### src/rtl/clock_update_sched_if.sv
// Signal bundle between the clock sequencer and its request sources / digit renderer.
// master drives requests and load data; slave (the sequencer) drives digits and status.
interface clock_update_sched_if;
    logic       upd_window;
    logic       tick_sec;
    logic       adj_sec;
    logic       adj_min;
    logic       adj_hrs;
    logic       load_req;
    logic [6:0] load_sec;
    logic [6:0] load_min;
    logic [5:0] load_hrs;
    logic [3:0] sec_u;
    logic [3:0] min_u;
    logic [3:0] hrs_u;
    logic [2:0] sec_d;
    logic [2:0] min_d;
    logic [1:0] hrs_d;
    logic [3:0] color_offset;
    logic       busy;
    logic       load_done;
    logic       load_err;
    logic       tick_lost;

    modport master (
        output upd_window, tick_sec, adj_sec, adj_min, adj_hrs, load_req,
        output load_sec, load_min, load_hrs,
        input  sec_u, min_u, hrs_u, sec_d, min_d, hrs_d,
        input  color_offset, busy, load_done, load_err, tick_lost
    );

    modport slave (
        input  upd_window, tick_sec, adj_sec, adj_min, adj_hrs, load_req,
        input  load_sec, load_min, load_hrs,
        output sec_u, min_u, hrs_u, sec_d, min_d, hrs_d,
        output color_offset, busy, load_done, load_err, tick_lost
    );
endinterface

### src/rtl/clock_update_sched.sv
// Single writer of the BCD HH:MM:SS registers and minute colour offset; arbitrates tick,
// adjust and load requests and applies one step per cycle only while upd_window allows.
module clock_update_sched #(
    parameter int unsigned HRS_WRAP    = 24,
    parameter int unsigned TICK_PEND_W = 2
) (
    input logic                 px_clk,
    input logic                 reset,
    clock_update_sched_if.slave bus
);
    typedef enum logic [2:0] {StIdle, StSec, StMin, StHrs, StLoad} state_e;

    localparam int unsigned HrsLast = HRS_WRAP - 1;
    localparam logic [5:0] HrsLastBcd = {2'(HrsLast / 10), 4'(HrsLast % 10)};
    localparam logic [TICK_PEND_W-1:0] TickMax = '1;

    state_e                 state_q, state_d;
    logic                   chain_q, chain_d;
    logic [6:0]             secs_q, secs_d, mins_q, mins_d;
    logic [5:0]             hours_q, hours_d;
    logic [3:0]             color_q, color_d;
    logic [TICK_PEND_W-1:0] tick_pend_q, tick_pend_d;
    logic                   pend_sec_q, pend_sec_d, pend_min_q, pend_min_d;
    logic                   pend_hrs_q, pend_hrs_d, pend_load_q, pend_load_d;
    logic [6:0]             sh_sec_q, sh_sec_d, sh_min_q, sh_min_d;
    logic [5:0]             sh_hrs_q, sh_hrs_d;
    logic                   load_done_q, load_done_d, load_err_q, load_err_d;
    logic                   tick_lost_q, tick_lost_d;

    logic       tick_nz, go, disp_load, disp_tick, disp_hrs, disp_min, disp_sec;
    logic [6:0] hrs_bin;
    logic       load_ok, load_flush;

    function automatic logic [6:0] inc_bcd60(input logic [6:0] v);
        logic [6:0] r;
        if (v == 7'h59)            r = 7'h00;
        else if (v[3:0] == 4'd9)   r = {v[6:4] + 3'd1, 4'd0};
        else                       r = {v[6:4], v[3:0] + 4'd1};
        return r;
    endfunction

    function automatic logic [5:0] inc_hrs(input logic [5:0] v);
        logic [5:0] r;
        if (v == HrsLastBcd)       r = 6'h00;
        else if (v[3:0] == 4'd9)   r = {v[5:4] + 2'd1, 4'd0};
        else                       r = {v[5:4], v[3:0] + 4'd1};
        return r;
    endfunction

    // Fixed priority: load > tick > hrs > min > sec, only from IDLE inside the window.
    always_comb begin
        tick_nz   = (tick_pend_q != '0);
        go        = (state_q == StIdle) && bus.upd_window;
        disp_load = go && pend_load_q;
        disp_tick = go && !pend_load_q && tick_nz;
        disp_hrs  = go && !pend_load_q && !tick_nz && pend_hrs_q;
        disp_min  = go && !pend_load_q && !tick_nz && !pend_hrs_q && pend_min_q;
        disp_sec  = go && !pend_load_q && !tick_nz && !pend_hrs_q && !pend_min_q && pend_sec_q;
    end

    always_comb begin
        hrs_bin = 7'(sh_hrs_q[5:4]) * 7'd10 + 7'(sh_hrs_q[3:0]);
        load_ok = (sh_sec_q[3:0] <= 4'd9) && (sh_sec_q[6:4] <= 3'd5) &&
                  (sh_min_q[3:0] <= 4'd9) && (sh_min_q[6:4] <= 3'd5) &&
                  (sh_hrs_q[3:0] <= 4'd9) && (32'(hrs_bin) < HRS_WRAP);
    end

    always_ff @(posedge px_clk) begin
        if (reset) begin
            state_q <= StIdle;
            chain_q <= 1'b0;
        end else begin
            state_q <= state_d;
            chain_q <= chain_d;
        end
    end

    always_comb begin
        state_d = state_q;
        chain_d = chain_q;
        case (state_q)
            StIdle: begin
                if (disp_load) begin
                    state_d = StLoad;
                end else if (disp_tick) begin
                    state_d = StSec;
                    chain_d = 1'b1;
                end else if (disp_hrs) begin
                    state_d = StHrs;
                    chain_d = 1'b0;
                end else if (disp_min) begin
                    state_d = StMin;
                    chain_d = 1'b0;
                end else if (disp_sec) begin
                    state_d = StSec;
                    chain_d = 1'b0;
                end
            end
            StSec:   state_d = (secs_q == 7'h59 && chain_q) ? StMin : StIdle;
            StMin:   state_d = (mins_q == 7'h59 && chain_q) ? StHrs : StIdle;
            default: state_d = StIdle;
        endcase
    end

    always_comb begin
        bus.busy = (state_q != StIdle);
    end

    always_comb begin
        secs_d      = secs_q;
        mins_d      = mins_q;
        hours_d     = hours_q;
        color_d     = color_q;
        load_done_d = 1'b0;
        load_err_d  = load_err_q;
        load_flush  = 1'b0;
        case (state_q)
            StSec: secs_d = inc_bcd60(secs_q);
            StMin: begin
                mins_d  = inc_bcd60(mins_q);
                color_d = color_q + 4'd1;
            end
            StHrs: hours_d = inc_hrs(hours_q);
            StLoad: begin
                load_done_d = 1'b1;
                load_err_d  = !load_ok;
                if (load_ok) begin
                    secs_d     = sh_sec_q;
                    mins_d     = sh_min_q;
                    hours_d    = sh_hrs_q;
                    load_flush = 1'b1;
                end
            end
            default: ;
        endcase

        // A tick arriving in the flush cycle is newer than the load and survives it.
        tick_pend_d = tick_pend_q;
        tick_lost_d = tick_lost_q;
        if (load_flush) begin
            tick_pend_d = bus.tick_sec ? TICK_PEND_W'(1) : '0;
        end else if (bus.tick_sec && !disp_tick) begin
            if (tick_pend_q == TickMax) tick_lost_d = 1'b1;
            else                        tick_pend_d = tick_pend_q + TICK_PEND_W'(1);
        end else if (!bus.tick_sec && disp_tick) begin
            tick_pend_d = tick_pend_q - TICK_PEND_W'(1);
        end

        pend_sec_d  = (pend_sec_q && !disp_sec && !load_flush) || bus.adj_sec;
        pend_min_d  = (pend_min_q && !disp_min && !load_flush) || bus.adj_min;
        pend_hrs_d  = (pend_hrs_q && !disp_hrs && !load_flush) || bus.adj_hrs;
        pend_load_d = (pend_load_q && !disp_load) || bus.load_req;

        sh_sec_d = bus.load_req ? bus.load_sec : sh_sec_q;
        sh_min_d = bus.load_req ? bus.load_min : sh_min_q;
        sh_hrs_d = bus.load_req ? bus.load_hrs : sh_hrs_q;
    end

    always_ff @(posedge px_clk) begin
        if (reset) begin
            secs_q      <= '0;
            mins_q      <= '0;
            hours_q     <= '0;
            color_q     <= '0;
            tick_pend_q <= '0;
            tick_lost_q <= 1'b0;
            pend_sec_q  <= 1'b0;
            pend_min_q  <= 1'b0;
            pend_hrs_q  <= 1'b0;
            pend_load_q <= 1'b0;
            sh_sec_q    <= '0;
            sh_min_q    <= '0;
            sh_hrs_q    <= '0;
            load_done_q <= 1'b0;
            load_err_q  <= 1'b0;
        end else begin
            secs_q      <= secs_d;
            mins_q      <= mins_d;
            hours_q     <= hours_d;
            color_q     <= color_d;
            tick_pend_q <= tick_pend_d;
            tick_lost_q <= tick_lost_d;
            pend_sec_q  <= pend_sec_d;
            pend_min_q  <= pend_min_d;
            pend_hrs_q  <= pend_hrs_d;
            pend_load_q <= pend_load_d;
            sh_sec_q    <= sh_sec_d;
            sh_min_q    <= sh_min_d;
            sh_hrs_q    <= sh_hrs_d;
            load_done_q <= load_done_d;
            load_err_q  <= load_err_d;
        end
    end

    assign bus.sec_u        = secs_q[3:0];
    assign bus.sec_d        = secs_q[6:4];
    assign bus.min_u        = mins_q[3:0];
    assign bus.min_d        = mins_q[6:4];
    assign bus.hrs_u        = hours_q[3:0];
    assign bus.hrs_d        = hours_q[5:4];
    assign bus.color_offset = color_q;
    assign bus.load_done    = load_done_q;
    assign bus.load_err     = load_err_q;
    assign bus.tick_lost    = tick_lost_q;
endmodule
### src/flat_wrapper.sv
// flat-port wrapper written by rule: the top's interface ports become plain ports
module clock_update_sched_flat 
#(
    parameter int unsigned HRS_WRAP    = 24,
    parameter int unsigned TICK_PEND_W = 2
)
  (px_clk, reset, bus_upd_window, bus_tick_sec, bus_adj_sec, bus_adj_min, bus_adj_hrs, bus_load_req, bus_load_sec, bus_load_min, bus_load_hrs, bus_sec_u, bus_min_u, bus_hrs_u, bus_sec_d, bus_min_d, bus_hrs_d, bus_color_offset, bus_busy, bus_load_done, bus_load_err, bus_tick_lost);
  clock_update_sched_if bus_i ();
  input logic px_clk;
  input logic reset;
  input wire logic [$bits(bus_i.upd_window)-1:0] bus_upd_window;
  input wire logic [$bits(bus_i.tick_sec)-1:0] bus_tick_sec;
  input wire logic [$bits(bus_i.adj_sec)-1:0] bus_adj_sec;
  input wire logic [$bits(bus_i.adj_min)-1:0] bus_adj_min;
  input wire logic [$bits(bus_i.adj_hrs)-1:0] bus_adj_hrs;
  input wire logic [$bits(bus_i.load_req)-1:0] bus_load_req;
  input wire logic [$bits(bus_i.load_sec)-1:0] bus_load_sec;
  input wire logic [$bits(bus_i.load_min)-1:0] bus_load_min;
  input wire logic [$bits(bus_i.load_hrs)-1:0] bus_load_hrs;
  output wire logic [$bits(bus_i.sec_u)-1:0] bus_sec_u;
  output wire logic [$bits(bus_i.min_u)-1:0] bus_min_u;
  output wire logic [$bits(bus_i.hrs_u)-1:0] bus_hrs_u;
  output wire logic [$bits(bus_i.sec_d)-1:0] bus_sec_d;
  output wire logic [$bits(bus_i.min_d)-1:0] bus_min_d;
  output wire logic [$bits(bus_i.hrs_d)-1:0] bus_hrs_d;
  output wire logic [$bits(bus_i.color_offset)-1:0] bus_color_offset;
  output wire logic [$bits(bus_i.busy)-1:0] bus_busy;
  output wire logic [$bits(bus_i.load_done)-1:0] bus_load_done;
  output wire logic [$bits(bus_i.load_err)-1:0] bus_load_err;
  output wire logic [$bits(bus_i.tick_lost)-1:0] bus_tick_lost;
  assign bus_i.upd_window = bus_upd_window;
  assign bus_i.tick_sec = bus_tick_sec;
  assign bus_i.adj_sec = bus_adj_sec;
  assign bus_i.adj_min = bus_adj_min;
  assign bus_i.adj_hrs = bus_adj_hrs;
  assign bus_i.load_req = bus_load_req;
  assign bus_i.load_sec = bus_load_sec;
  assign bus_i.load_min = bus_load_min;
  assign bus_i.load_hrs = bus_load_hrs;
  assign bus_sec_u = bus_i.sec_u;
  assign bus_min_u = bus_i.min_u;
  assign bus_hrs_u = bus_i.hrs_u;
  assign bus_sec_d = bus_i.sec_d;
  assign bus_min_d = bus_i.min_d;
  assign bus_hrs_d = bus_i.hrs_d;
  assign bus_color_offset = bus_i.color_offset;
  assign bus_busy = bus_i.busy;
  assign bus_load_done = bus_i.load_done;
  assign bus_load_err = bus_i.load_err;
  assign bus_tick_lost = bus_i.tick_lost;
  clock_update_sched #(.HRS_WRAP(HRS_WRAP), .TICK_PEND_W(TICK_PEND_W)) u_core (.px_clk(px_clk), .reset(reset), .bus(bus_i));
endmodule
### config.mk
export PLATFORM = ihp-sg13g2
export DESIGN_NAME = clock_update_sched_flat
export DESIGN_NICKNAME = d
export VERILOG_FILES = /design/src/rtl/clock_update_sched_if.sv /design/src/rtl/clock_update_sched.sv /design/src/flat_wrapper.sv
export SDC_FILE = /design/constraint.sdc
export NUM_CORES = 1
export LEC_CHECK = 0
export ABC_AREA = 1
export BUFFER_PORTS_ARGS = -buffer_cell sg13g2_buf_4
export CAP_MARGIN = 10
export CORE_MARGIN = 24
export CORE_UTILIZATION = 41
export DETAILED_ROUTE_END_ITERATION = 12
export GPL_TIMING_DRIVEN = 0
export SETUP_SLACK_MARGIN = 0.05
export SYNTH_ARGS = -nofsm -noshare
export SYNTH_HDL_FRONTEND = slang
export SYNTH_SLANG_ARGS = --single-unit
export TNS_END_PERCENT = 5
### constraint.sdc
create_clock -name px_clk -period 1.8 [get_ports px_clk]
set_clock_uncertainty 0.1 [all_clocks]
set_input_delay 0.36 -clock px_clk [delete_from_list [all_inputs] [get_ports px_clk]]
set_output_delay 0.36 -clock px_clk [all_outputs]
set_load 0.02 [all_outputs]
==> results_tabular.tex, run 1 <==
\begin{tabular}{lr}
\hline
Metric & Value \\
\hline
\multicolumn{2}{l}{\textbf{Clock network}} \\
\quad Clock tree from TritonCTS & built \\
\quad Clock tree sinks & 57 \\
\quad Clock-pin transition on the worst setup and hold timing paths & around 30 ps \\
\quad CTS Buffer Depth & 2 \\
\quad Cts bufs inserted & 17 \\
\quad Clock root buffer & buf\_4 \\
\quad H-tree levels & 4 \\
\quad CTS Hold Buffers Added & 0 \\
\quad Worst-Skew Late Latency & approximately 330 ps \\
\multicolumn{2}{l}{\textbf{Timing}} \\
\quad Achievable frequency & around 0.63 GHz \\
\quad Total negative setup slack & 0 ps \\
\quad RSZ-0062 raised after global routing & false \\
\quad Clock period minus worst slack & 1585 ps \\
\quad Final worst-path cycle share & between 80\% and 90\% \\
\quad Number of setup violations in the final report & 0 \\
\quad Number of max-slew violations in the final report & 0 \\
\quad Tightest Pin Transition & 267.8 ps \\
\quad Max-fanout violation count & 1 \\
\quad Relative slew margins & between 80\% and 90\% \\
\quad Count of endpoints failing hold in the final timing report & 0 \\
\multicolumn{2}{l}{\textbf{Layout}} \\
\quad End-of-flow core utilization & $\sim$56\% \\
\quad Area added between synthesis and finish & 30.82\% \\
\quad Ant. Diodes & 0 \\
\quad Fill cell total of the finished layout & around 770 \\
\quad FF+latch area & between 0.002 and 0.003 mm2 \\
\quad Share of layout cells above drive strength 1 & roughly 17\% \\
\quad Final layout net count & about 570 \\
\quad Multi-input combinational cell area & approximately 0.0024 mm2 \\
\multicolumn{2}{l}{\textbf{Detailed routing}} \\
\quad DRC errors left & 0 \\
\quad First-pass detailed-route iteration total & 4 \\
\quad Wire length on Metal3 & between 5000 and 6000 um \\
\quad DRC marker count from the first detailed-route iteration & between 150 and 200 \\
\quad Vias per cell & approximately 5.4 \\
\quad Detail-routed net length per standard cell & 22.08 um \\
\quad Total via count in the routed design & 2915 \\
\quad Sum of routed wire segments on Metal2 & a little over 6000 um \\
\quad WL Metal4 & approximately 360 um \\
\quad ANT nets after route & 0 \\
\quad Final WL & 12010 um \\
\multicolumn{2}{l}{\textbf{Power}} \\
\quad Clk network pwr share & roughly a third \\
\quad Sequential fraction of design power & between 50\% and 60\% \\
\quad Worst supply voltage drop on vdd & between 3 and 4 mV \\
\quad Proportion of power drawn by combinational gates & a little over a tenth \\
\quad Sw Ratio & between 15 and 20\% \\
\quad Switching Power & approximately 650 uW \\
\quad Internal power summed over all cells & 2652 uW \\
\quad Static Leakage & 0.4018 uW \\
\quad Overall power of the completed layout & around 3300 uW \\
\quad Total power density per cell area & 448.9 mW/mm2 \\
\multicolumn{2}{l}{\textbf{Synth}} \\
\quad Post-synthesis sequential area ratio & 49.73\% \\
\quad Netlist area before placement & between 0.005 and 0.006 mm2 \\
\quad Post-synth cell types & 28 \\
\quad Seq cells post-synth & between 50 and 60 \\
\quad Synthesized instance count & about 400 \\
\quad Yosys Warn Count & 1 \\
\quad Avg Synthesized Cell Area & around 14 um2 \\
\multicolumn{2}{l}{\textbf{GRT}} \\
\quad Metal3 capacity usage during global routing & 10.01\% \\
\quad GRT Total Usage & 6.344\% \\
\quad Residual overflow from global routing & 0 \\
\quad Global-route wire length before repair & around 19000 um \\
\quad Metal2 usage in global routing & 16.05\% \\
\quad Via count of the first global-routing pass & approximately 2900 \\
\quad Metal4 Track Usage GR & 0\% \\
\quad Pin count of the biggest net entering global routing & 17 \\
\quad Most Used Layer, Global Route & Metal2 \\
\quad Initial antenna violation count & 0 \\
\multicolumn{2}{l}{\textbf{Hold path}} \\
\quad Worst Hold Endpoint & u\_core.sh\_min\_q[5] \\
\quad Startpoint of the tightest hold check path & bus\_load\_min[5] \\
\quad Number of cells on the worst hold path & 3 \\
\quad Min-Delay Path Class & input pin to flip-flop \\
\multicolumn{2}{l}{\textbf{Worst setup path}} \\
\quad Worst reg2reg startpoint & u\_core.state\_q[2] \\
\quad Path depth of the worst reg2reg path & 8 \\
\quad Required time reported for the critical path endpoint & 1900 ps \\
\quad Endpoint type of the worst setup path & flip-flop \\
\quad Endpoint of the most critical register-to-register path & u\_core.secs\_q[2] \\
\quad R2R Setup Slk & 210 ps \\
\quad WP data arrival & about 1700 ps \\
\quad Nature of the critical path startpoint & flip-flop \\
\quad Critical path start-end classification & flip-flop to flip-flop \\
\quad Maximum fanout along the worst path & 8 \\
\multicolumn{2}{l}{\textbf{Floorplanning}} \\
\quad Die height & about 170 um \\
\quad Number of well taps & 0 \\
\quad Starting density of the core & between 40\% and 50\% \\
\quad Die ar. & between 0.02 and 0.03 mm2 \\
\quad Number of rows created at floorplan & 30 \\
\quad X dimension of the die & between 150 and 200 um \\
\quad I/O pin total & 56 \\
\quad Placeable Area & around 0.013 mm2 \\
\multicolumn{2}{l}{\textbf{Run status}} \\
\quad Status & finished with violations \\
\quad Violated checks & max-fanout violations \\
\multicolumn{2}{l}{\textbf{Placement}} \\
\quad HPWL after detailed placement & 9679 um \\
\quad Routability cong. & $\sim$0.48 \\
\quad Port Buf Inserts & 54 \\
\multicolumn{2}{l}{\textbf{Job}} \\
\quad Maxcap violations & 0 \\
\hline
\end{tabular}
==> layout make-up <==
cell class | count | share of cell area (%)
tie | 57 | 5.631
inverter | 58 | 4.396
clock buffer | 17 | 5.335
buffer | 14 | 1.531
multi-input combinational | 265 | 32.40
clock inverter | 7 | 0.5186
timing repair buffer | 69 | 12.18
sequential | 57 | 38.01
==> power by group through the flow <==
stage	registers (uW)	clock network (uW)	logic [uW]
floorplan	1890	0	205
global placement	1890	0	344
detailed placement	1890	0	357
CTS	1870	1090	360
global route	1880	1150	405
finish	1870	1070	360
==> critical path: stages, from the launching register on <==
cell and delay, ps:
dfrbpq_1 260, inv_1 70, nor3_2 170, buf_2 150
buf_1 200, buf_2 160, buf_2 150, a22oi_1 100
a21oi_1 90
==> repair_timing <==
| item | 4_1_cts | 5_1_grt |
|---|---|---|
| setup endpoints to repair | 2 | 6 |
| pin swaps | 1 | 0 |
| setup buffers | 1 | 0 |
| gates resized for setup | 0 | 1 |
==> kinds of logic after synthesis <==
logic type      Yosys count  share of synthesized area (%)
simple gates            150                          22.65
compound gates          108                          17.93
buf+inv                  72                          7.755
flops                    57                          49.73
xor+xnor                  7                          1.810
other cells               1                         0.1293
==> synth_stat cells, drive strengths merged <==
cell / n / area, um2
a21o: 2 / 25.40
nand3: 21 / 190.5
tiehi: 1 / 7.258
o21ai: 45 / 408.2
inv: 58 / 323.0
a22oi: 11 / 119.3
xor2: 5 / 72.58
nor2: 38 / 283.0
buf: 14 / 112.5
nand2b: 8 / 83.46
dfrbpq: 57 / 2792
a21oi: 50 / 453.6
nor3: 18 / 192.3
xnor2: 2 / 29.03
nand2: 54 / 410.1
nand4: 3 / 32.66
nor2b: 6 / 58.06
nand3b: 1 / 12.70
and2: 1 / 9.072
==> registers in the layout (all words and copies together), names as in the netlist <==
register / flops
u_core.bus.load_err: 1
u_core.mins_q: 7
u_core.pend_load_q: 1
u_core.bus.tick_lost: 1
u_core.sh_min_q: 7
u_core.pend_sec_q: 1
u_core.sh_hrs_q: 6
u_core.state_q: 3
u_core.secs_q: 7
u_core.chain_q: 1
u_core.bus.color_offset: 4
u_core.bus.load_done: 1
u_core.tick_pend_q: 2
u_core.sh_sec_q: 7
u_core.hours_q: 6
u_core.pend_hrs_q: 1
u_core.pend_min_q: 1
==> through the flow <==
step | area, um2 | setup slack, ps | hold slack (ps) | std cells
finish | 7347 | 214.9 | 96.49 | 544
detailed placement | 6907 | 60.50 | 190.6 | 519
global route | 7347 | 103.0 | 79.06 | 544
global placement | 6806 | 414.7 | 182.3 | 505
CTS | 7345 | 128.8 | 88.38 | 544
floorplan | 6022 | 676.6 | 183.0 | 451
==> layer usage <==
layer | up-vias | part of all wire (%)
Metal1 | 1585 | -
Metal2 | 1268 | 52
Metal3 | 62 | 45
Metal4 | 0 | 3.0
Metal5 | - | 0
==> cells in the final DEF (no fill, tap or decap) <==
master,count
nor2_1,36
a21o_1,2
nand2b_1,6
buf_1,25
nor2b_2,1
o21ai_1,45
nand2_1,49
nor3_2,4
a21oi_1,50
nor2b_1,5
xnor2_1,2
nand2b_2,2
nand3b_1,1
nand3_1,21
dfrbpq_1,57
nor2_2,2
inv_4,1
tiehi,57
and2_1,1
nor3_1,14
nand2_2,5
buf_4,56
xor2_1,5
buf_8,16
a22oi_1,11
buf_2,3
nand4_1,3
inv_2,1
inv_1,63
==> how the worst max path moves through the flow <==
stage                           start                end  cells past startpoint
detailed placement  u_core.state_q[2]   u_core.secs_q[2]                      8
global placement    u_core.state_q[2]   u_core.secs_q[2]                      6
global route        u_core.state_q[2]   u_core.mins_q[3]                      8
finish              u_core.state_q[2]   u_core.secs_q[2]                      8
floorplan              bus_upd_window  u_core.state_q[1]                      6
CTS                 u_core.state_q[2]   u_core.secs_q[2]                      8
Note: power is estimated with default switching activity, not from simulation.
==> run 2, diff against run 1 <==
--- a/config.mk
+++ b/config.mk
@@ -12,6 +12,7 @@
 export CORE_UTILIZATION = 41
 export DETAILED_ROUTE_END_ITERATION = 12
 export GPL_TIMING_DRIVEN = 0
+export PLACE_DENSITY = 0.6
 export SETUP_SLACK_MARGIN = 0.05
 export SYNTH_ARGS = -nofsm -noshare
 export SYNTH_HDL_FRONTEND = slang
==> constraint.sdc (replaced) <==
create_clock -name px_clk -period 1.8 [get_ports px_clk]
set_clock_uncertainty 0.1 [all_clocks]
set_input_delay 0.36 -clock px_clk [delete_from_list [all_inputs] [get_ports px_clk]]
set_output_delay 0.36 -clock px_clk [all_outputs]
set_load 0.01 [all_outputs]
==> run 2 against run 1 <==
The run still ends with max-fanout violations unresolved. Global-route usage is 0.25 points higher. First-iteration DRC count is 22% higher. Wire length is 2.0% higher. Core utilization unchanged. Sequential share of layout area unchanged. Via count fell by 0.75%.
==> results_tabular.tex, run 2 (synthesis gave the netlist of run 1 again) <==
\begin{tabular}{lr}
\hline
Metric & Value \\
\hline
\multicolumn{2}{l}{\textbf{Run status}} \\
\quad Status & finished with violations \\
\quad Violated checks & max-fanout violations \\
\multicolumn{2}{l}{\textbf{Clock network}} \\
\quad CTS Buffer Depth & 2 (unchanged) \\
\quad Clock-pin transition on the worst setup and hold timing paths & 30 ps (about the same) \\
\quad CTS Hold Buffers Added & 0 (unchanged) \\
\quad Clock tree from TritonCTS & built \\
\quad H-tree levels & 4 (unchanged) \\
\quad Worst-Skew Late Latency & 330 ps (about the same) \\
\quad Cts bufs inserted & 17 (unchanged) \\
\quad Clock root buffer & buf\_4 \\
\quad Clock tree sinks & 57 (unchanged) \\
\multicolumn{2}{l}{\textbf{Floorplanning}} \\
\quad Starting density of the core & 42.46\% (unchanged) \\
\quad I/O pin total & 56 (unchanged) \\
\quad Placeable Area & 0.01323 mm2 (unchanged) \\
\quad Number of rows created at floorplan & 30 (unchanged) \\
\quad Die ar. & 0.02723 mm2 (unchanged) \\
\quad Die height & 165.0 um (unchanged) \\
\quad Number of well taps & 0 (unchanged) \\
\quad X dimension of the die & 165.0 um (unchanged) \\
\multicolumn{2}{l}{\textbf{Worst setup path}} \\
\quad Worst reg2reg startpoint & u\_core.state\_q[2] \\
\quad WP data arrival & 1700 ps (+20 ps) \\
\quad Critical path start-end classification & flip-flop to flip-flop \\
\quad Crit-path leading delay family & buffers and inverters \\
\quad Path depth of the worst reg2reg path & 8 (unchanged) \\
\quad Maximum fanout along the worst path & 8 (unchanged) \\
\quad Nature of the critical path startpoint & flip-flop \\
\quad R2R Setup Slk & 200 ps (about the same) \\
\quad Count of buffer and inverter cells on the critical path & 5 (unchanged) \\
\quad Endpoint of the most critical register-to-register path & u\_core.secs\_q[1] \\
\quad Endpoint type of the worst setup path & flip-flop \\
\quad Required time reported for the critical path endpoint & 1900 ps (about the same) \\
\quad Maximum cell stage delay along the critical path & 260 ps (about the same) \\
\quad Crit path max-delay cell type & dfrbpq\_1 \\
\quad WP depth & 8 (unchanged) \\
\quad Cell Chain, Critical Path & inv\_1 > nor3\_2 > buf\_2 > buf\_1 > buf\_2 > buf\_2 > a22oi\_1 > a21oi\_1 \\
\quad Critical Path Most Common Cell & buf\_2 \\
\multicolumn{2}{l}{\textbf{Detailed routing}} \\
\quad Vias per cell & 5.318 (-0.75\%) \\
\quad First-pass detailed-route iteration total & 4 (unchanged) \\
\quad WL Metal4 & 247 um (-32\%) \\
\quad Sum of routed wire segments on Metal2 & 6354 um (+2.1\%) \\
\quad Detail-routed net length per standard cell & 22.53 um (+2.0\%) \\
\quad Total via count in the routed design & 2893 (-0.75\%) \\
\quad Final WL & 12260 um (+2.0\%) \\
\quad DRC marker count from the first detailed-route iteration & 213 (+22\%) \\
\quad ANT nets after route & 0 (unchanged) \\
\quad Wire length on Metal3 & 5655 um (+4.2\%) \\
\quad DRC errors left & 0 (unchanged) \\
\multicolumn{2}{l}{\textbf{GRT}} \\
\quad Global-route wire length before repair & 19700 um (+4.4\%) \\
\quad Via count of the first global-routing pass & 3061 (+4.4\%) \\
\quad Pin count of the biggest net entering global routing & 17 (unchanged) \\
\quad Initial antenna violation count & 0 (unchanged) \\
\quad Residual overflow from global routing & 0 (unchanged) \\
\quad GRT Total Usage & 6.595\% (+0.25 points) \\
\multicolumn{2}{l}{\textbf{Timing}} \\
\quad Final worst-path cycle share & 88.77\% (+0.71 points) \\
\quad Worst Hold Slack & 95.67 ps (-0.8209 ps) \\
\quad Total negative setup slack & 0 ps (unchanged) \\
\quad Number of max-slew violations in the final report & 0 (unchanged) \\
\quad Tightest Pin Transition & 299.4 ps (+31.55 ps) \\
\quad RSZ-0062 raised after global routing & false \\
\quad Achievable frequency & 0.6258 GHz (-0.80\%) \\
\quad Relative slew margins & 88.06\% (-1.3 points) \\
\quad Count of endpoints failing hold in the final timing report & 0 (unchanged) \\
\quad Clock period minus worst slack & 1598 ps (+12.78 ps) \\
\quad Max-fanout violation count & 1 (unchanged) \\
\quad Number of setup violations in the final report & 0 (unchanged) \\
\multicolumn{2}{l}{\textbf{Power}} \\
\quad Overall power of the completed layout & 3284 uW (-0.41\%) \\
\quad Worst supply voltage drop on vdd & 5.507 mV (+42\%) \\
\quad Internal power summed over all cells & 2651 uW (about the same) \\
\quad Sequential fraction of design power & 57.0\% (+0.2 points) \\
\quad Total power density per cell area & 447.0 mW/mm2 (-0.41\%) \\
\quad Clk network pwr share & 32.3\% (about the same) \\
\quad Static Leakage & 0.4015 uW (about the same) \\
\quad Switching Power & 632.4 uW (-2.0\%) \\
\quad Sw Ratio & 19.26\% (-0.31 points) \\
\quad Proportion of power drawn by combinational gates & 10.7\% (-0.2 points) \\
\multicolumn{2}{l}{\textbf{Hold path}} \\
\quad Number of cells on the worst hold path & 3 (unchanged) \\
\quad Min-Delay Path Class & input pin to flip-flop \\
\quad Startpoint of the tightest hold check path & bus\_load\_sec[6] \\
\quad Worst Hold Endpoint & u\_core.sh\_sec\_q[6] \\
\multicolumn{2}{l}{\textbf{Placement}} \\
\quad HPWL after detailed placement & 9901 um (+2.3\%) \\
\quad Routability cong. & 0.4746 (-0.73\%) \\
\quad Post-placement cell count & 519 (unchanged) \\
\quad Port Buf Inserts & 54 (unchanged) \\
\multicolumn{2}{l}{\textbf{Layout}} \\
\quad Highest-count cells in the layout ignoring fill and taps & 63 x inv\_1, 57 x dfrbpq\_1, 57 x tiehi \\
\quad Final layout net count & 567 (unchanged) \\
\quad Most common cell after layout, fill and taps aside & inv\_1 \\
\quad Final Instance Count excl. Fillers & 544 (unchanged) \\
\quad Area added between synthesis and finish & 30.82\% (unchanged) \\
\quad Ant. Diodes & 0 (unchanged) \\
\quad Share of layout cells above drive strength 1 & 16.73\% (unchanged) \\
\multicolumn{2}{l}{\textbf{Job}} \\
\quad Maxcap violations & 0 (unchanged) \\
\hline
\end{tabular}
-- run 2: cell counts in the layout (fill, tap and decap cells not counted) --
No cell type changed its count.
-- run 2: what timing repair did --
item | 4_1_cts | 5_1_grt
setup buffers | 1 | 0
pin swaps | 1 | 0
resized for setup | 0 | 1
endpoints found under the setup margin | 2 | 7
-- run 2: power groups by stage --
stage               Sequential [uW]  Clock [uW]  Combinational (uW)
finish                         1870        1060                 350
floorplan                      1880           0                 204
detailed placement             1890           0                 348
global placement               1890           0                 333
global route                   1880        1150                 401
CTS                            1870        1080                 351
-- run 2: worst reg2reg max path, stage delays in order, from the launching register on --
cell and delay (ps):
dfrbpq_1 260, inv_1 70, nor3_2 160, buf_2 150, buf_1 200, buf_2 180
buf_2 160, a22oi_1 100, a21oi_1 90
-- run 2: how the worst max path moves through the flow --
stage / start / to / slack, ps
4_1_cts: u_core.state_q[2] / u_core.secs_q[2] / 140
2_1_floorplan: bus_upd_window / u_core.state_q[1] / 680
6_report: u_core.state_q[2] / u_core.secs_q[1] / 200
5_1_grt: u_core.state_q[2] / u_core.secs_q[2] / 80
3_5_place_dp: u_core.state_q[2] / u_core.secs_q[2] / 60
3_3_place_gp: u_core.state_q[2] / u_core.secs_q[2] / 420
-- run 2: metal layers --
metal	up-vias	global-route usage, %	part of all wire [%]
Metal5	-	0	0
Metal4	0	0	2.0
Metal3	59	10.93	46
Metal2	1251	15.99	52
Metal1	1583	-	-
-- run 2: cell type report --
type | count | area, um2
Buffer | 14 | 112.5
Clock buffer | 17 | 391.9
Clock inverter | 7 | 38.10
Fill cell | 779 | 5880
Inverter | 58 | 323.0
Multi-Input combinational cell | 265 | 2380
Sequential cell | 57 | 2792
Tie cell | 57 | 413.7
Timing Repair Buffer | 69 | 894.5
-- run 2: through the flow --
stage          cell area (um2)  setup WS [ps]  utilization [%]
4_1_cts                   7345          138.4            55.53
3_3_place_gp              6806          419.1            51.45
5_1_grt                   7347          83.34            55.54
2_1_floorplan             6022          676.6                -
6_report                  7347          202.1            55.54
3_5_place_dp              6907          62.28            52.22
==> run 3, diff against run 2 <==
==> constraint.sdc (replaced) <==
create_clock -name px_clk -period 1.95 [get_ports px_clk]
set_clock_uncertainty 0.1 [all_clocks]
set_input_delay 0.39 -clock px_clk [delete_from_list [all_inputs] [get_ports px_clk]]
set_output_delay 0.39 -clock px_clk [all_outputs]
set_load 0.01 [all_outputs]
==> run 3 against run 2 <==
The flow still finishes with violations (max-fanout violations). Maximum frequency fell by 6.7%. Non-clock buffer count rose by 2. Critical path depth did not move. Die area did not move. Critical path type unchanged. Largest power group unchanged.
==> results_tabular.tex, run 3 (synthesis gave the netlist of run 1 again) <==
\begin{tabular}{lr}
\hline
Metric & Value \\
\hline
\multicolumn{2}{l}{\textbf{Timing}} \\
\quad RSZ-0062 raised after global routing & false \\
\quad Count of endpoints failing hold in the final timing report & 0 (unchanged) \\
\quad Final worst-path cycle share & 87.80\% (-0.97 points) \\
\quad Final setup slack of the worst path & 237.8 ps (+35.73 ps) \\
\quad Total negative setup slack & 0 ps (unchanged) \\
\quad Relative slew margins & 87.52\% (-0.54 points) \\
\quad Number of max-slew violations in the final report & 0 (unchanged) \\
\quad Tightest Pin Transition & 312.9 ps (+13.50 ps) \\
\quad Number of setup violations in the final report & 0 (unchanged) \\
\quad Achievable frequency & 0.5841 GHz (-6.7\%) \\
\quad Clock period minus worst slack & 1712 ps (+114.3 ps) \\
\quad Max-fanout violation count & 1 (unchanged) \\
\multicolumn{2}{l}{\textbf{Power}} \\
\quad Sequential fraction of design power & 57.0\% (about the same) \\
\quad Clk network pwr share & 32.3\% (about the same) \\
\quad Internal power summed over all cells & 2448 uW (-7.7\%) \\
\quad Worst supply voltage drop on vdd & 4.632 mV (-16\%) \\
\quad Static Leakage & 0.4020 uW (+0.13\%) \\
\quad Sw Ratio & 19.27\% (about the same) \\
\quad Total power density per cell area & 412.1 mW/mm2 (-7.8\%) \\
\quad Proportion of power drawn by combinational gates & 10.7\% (about the same) \\
\quad Switching Power & 584.4 uW (-7.6\%) \\
\multicolumn{2}{l}{\textbf{Floorplanning}} \\
\quad Die height & 165.0 um (unchanged) \\
\quad Starting density of the core & 42.46\% (unchanged) \\
\quad Number of well taps & 0 (unchanged) \\
\quad Placeable Area & 0.01323 mm2 (unchanged) \\
\quad Number of rows created at floorplan & 30 (unchanged) \\
\quad Die ar. & 0.02723 mm2 (unchanged) \\
\quad I/O pin total & 56 (unchanged) \\
\quad X dimension of the die & 165.0 um (unchanged) \\
\multicolumn{2}{l}{\textbf{Job}} \\
\quad Maxcap violations & 0 (unchanged) \\
\multicolumn{2}{l}{\textbf{Clock network}} \\
\quad Clock tree sinks & 57 (unchanged) \\
\quad Clock-pin transition on the worst setup and hold timing paths & 30 ps (about the same) \\
\quad Clock root buffer & buf\_4 \\
\quad Number of gates resized after cts & 0 (unchanged) \\
\quad Clock tree from TritonCTS & built \\
\quad H-tree levels & 4 (unchanged) \\
\quad Cts bufs inserted & 17 (unchanged) \\
\quad CTS Hold Buffers Added & 0 (unchanged) \\
\quad Worst-Skew Late Latency & 330 ps (about the same) \\
\quad CTS Buffer Depth & 2 (unchanged) \\
\multicolumn{2}{l}{\textbf{Layout}} \\
\quad Final layout net count & 569 (+0.35\%) \\
\quad Highest-count cells in the layout ignoring fill and taps & 63 x inv\_1, 57 x dfrbpq\_1, 57 x tiehi \\
\quad Share of layout cells above drive strength 1 & 16.48\% (-0.24 points) \\
\quad Most common cell after layout, fill and taps aside & inv\_1 \\
\quad Area added between synthesis and finish & 31.05\% \\
\quad Ant. Diodes & 0 (unchanged) \\
\multicolumn{2}{l}{\textbf{Worst setup path}} \\
\quad Critical path start-end classification & flip-flop to flip-flop \\
\quad Endpoint type of the worst setup path & flip-flop \\
\quad R2R Setup Slk & 240 ps (+40 ps) \\
\quad Required time reported for the critical path endpoint & 2050 ps (+150 ps) \\
\quad Nature of the critical path startpoint & flip-flop \\
\quad Worst reg2reg startpoint & u\_core.state\_q[2] \\
\quad WP data arrival & 1810 ps (+110 ps) \\
\quad Maximum fanout along the worst path & 8 (unchanged) \\
\quad CP startpoint & u\_core.state\_q[2] \\
\multicolumn{2}{l}{\textbf{Detailed routing}} \\
\quad Top routing layer used & Metal4 \\
\quad Total via count in the routed design & 2902 (+0.31\%) \\
\quad Wire length on Metal3 & 5622 um (-0.58\%) \\
\quad Sum of routed wire segments on Metal2 & 6363 um (+0.14\%) \\
\quad DRC marker count from the first detailed-route iteration & 199 (-6.6\%) \\
\quad Vias per cell & 5.315 (about the same) \\
\quad Final WL & 12220 um (-0.27\%) \\
\quad ANT nets after route & 0 (unchanged) \\
\quad First-pass detailed-route iteration total & 4 (unchanged) \\
\quad Detail-routed net length per standard cell & 22.39 um (-0.63\%) \\
\quad DRC errors left & 0 (unchanged) \\
\quad WL Metal4 & 238 um (-3.6\%) \\
\multicolumn{2}{l}{\textbf{Run status}} \\
\quad Status & finished with violations \\
\quad Violated checks & max-fanout violations \\
\multicolumn{2}{l}{\textbf{Placement}} \\
\quad Port Buf Inserts & 54 (unchanged) \\
\quad Dpl ws & 212.3 ps (+150.0 ps) \\
\quad Routability cong. & 0.4746 (unchanged) \\
\quad HPWL after detailed placement & 9901 um (unchanged) \\
\multicolumn{2}{l}{\textbf{GRT}} \\
\quad Pin count of the biggest net entering global routing & 17 (unchanged) \\
\quad Residual overflow from global routing & 0 (unchanged) \\
\quad GRT Total Usage & 6.573\% (-0.022 points) \\
\quad Via count of the first global-routing pass & 3059 (-0.065\%) \\
\quad Initial antenna violation count & 0 (unchanged) \\
\quad Global-route wire length before repair & 19650 um (-0.26\%) \\
\multicolumn{2}{l}{\textbf{Hold path}} \\
\quad Min-Delay Path Class & input pin to flip-flop \\
\quad Startpoint of the tightest hold check path & bus\_load\_sec[6] \\
\hline
\end{tabular}
-- run 3: cell count changes in the layout (fill, tap and decap cells not counted) --
cell   delta
buf_2     -1
buf_1     +3
-- run 3: worst max-delay path, stage by stage, from the launching register on --
cell      delay [ps]
dfrbpq_1         260
inv_1             70
nor3_2           180
buf_2            160
buf_1            200
buf_2            170
buf_1            220
a22oi_1          130
a21oi_1           90
-- run 3: path summary, 6_finish.rpt --
path / to / depth (start not counted)
worst max-delay path: u_core.secs_q[1] / 8
worst min-delay path: u_core.sh_sec_q[6] / 3
worst max register to register: u_core.secs_q[1] / 8
worst min register to register: u_core.bus.color_offset[3] / 1
-- run 3: metal layers --
| layer | vias to the layer above | GRT usage, % |
|---|---|---|
| Metal1 | 1588 | - |
| Metal2 | 1267 | 15.89 |
| Metal3 | 47 | 10.93 |
| Metal4 | 0 | 0 |
| Metal5 | - | 0 |
-- run 3: power by group through the flow --
stage          Clock, uW  Combinational, uW  Sequential, uW
4_1_cts              998                323            1730
3_3_place_gp           0                307            1740
5_1_grt             1060                370            1740
2_1_floorplan          0                188            1730
6_report             980                324            1730
3_5_place_dp           0                321            1740
-- run 3: repair_timing --
action / CTS / global route
setup buffers: 0 / 3
endpoints found under the setup margin: 0 / 1
endpoints found under the hold margin: 0 / 0
-- run 3: cell type report --
cell class	count	area [um2]
inverters	58	323.0
plain buffers	14	112.5
flip-flops and latches	57	2792
fillers	774	5868
tie cells	57	413.7
clock buffers	17	391.9
multi-input cells	265	2380
clock inverters	7	38.10
repair buffers	71	907.2
-- run 3: stage by stage --
step	total power [uW]	std cells	hold WS (ps)	instance area [um2]	util [%]
floorplan	1923	451	183.0	6022	-
global placement	2050	505	186.1	6806	51.45
detailed placement	2065	519	186.8	6907	52.22
CTS	3050	543	114.9	7337	55.47
global route	3172	546	111.3	7359	55.64
finish	3032	546	125.1	7359	55.64
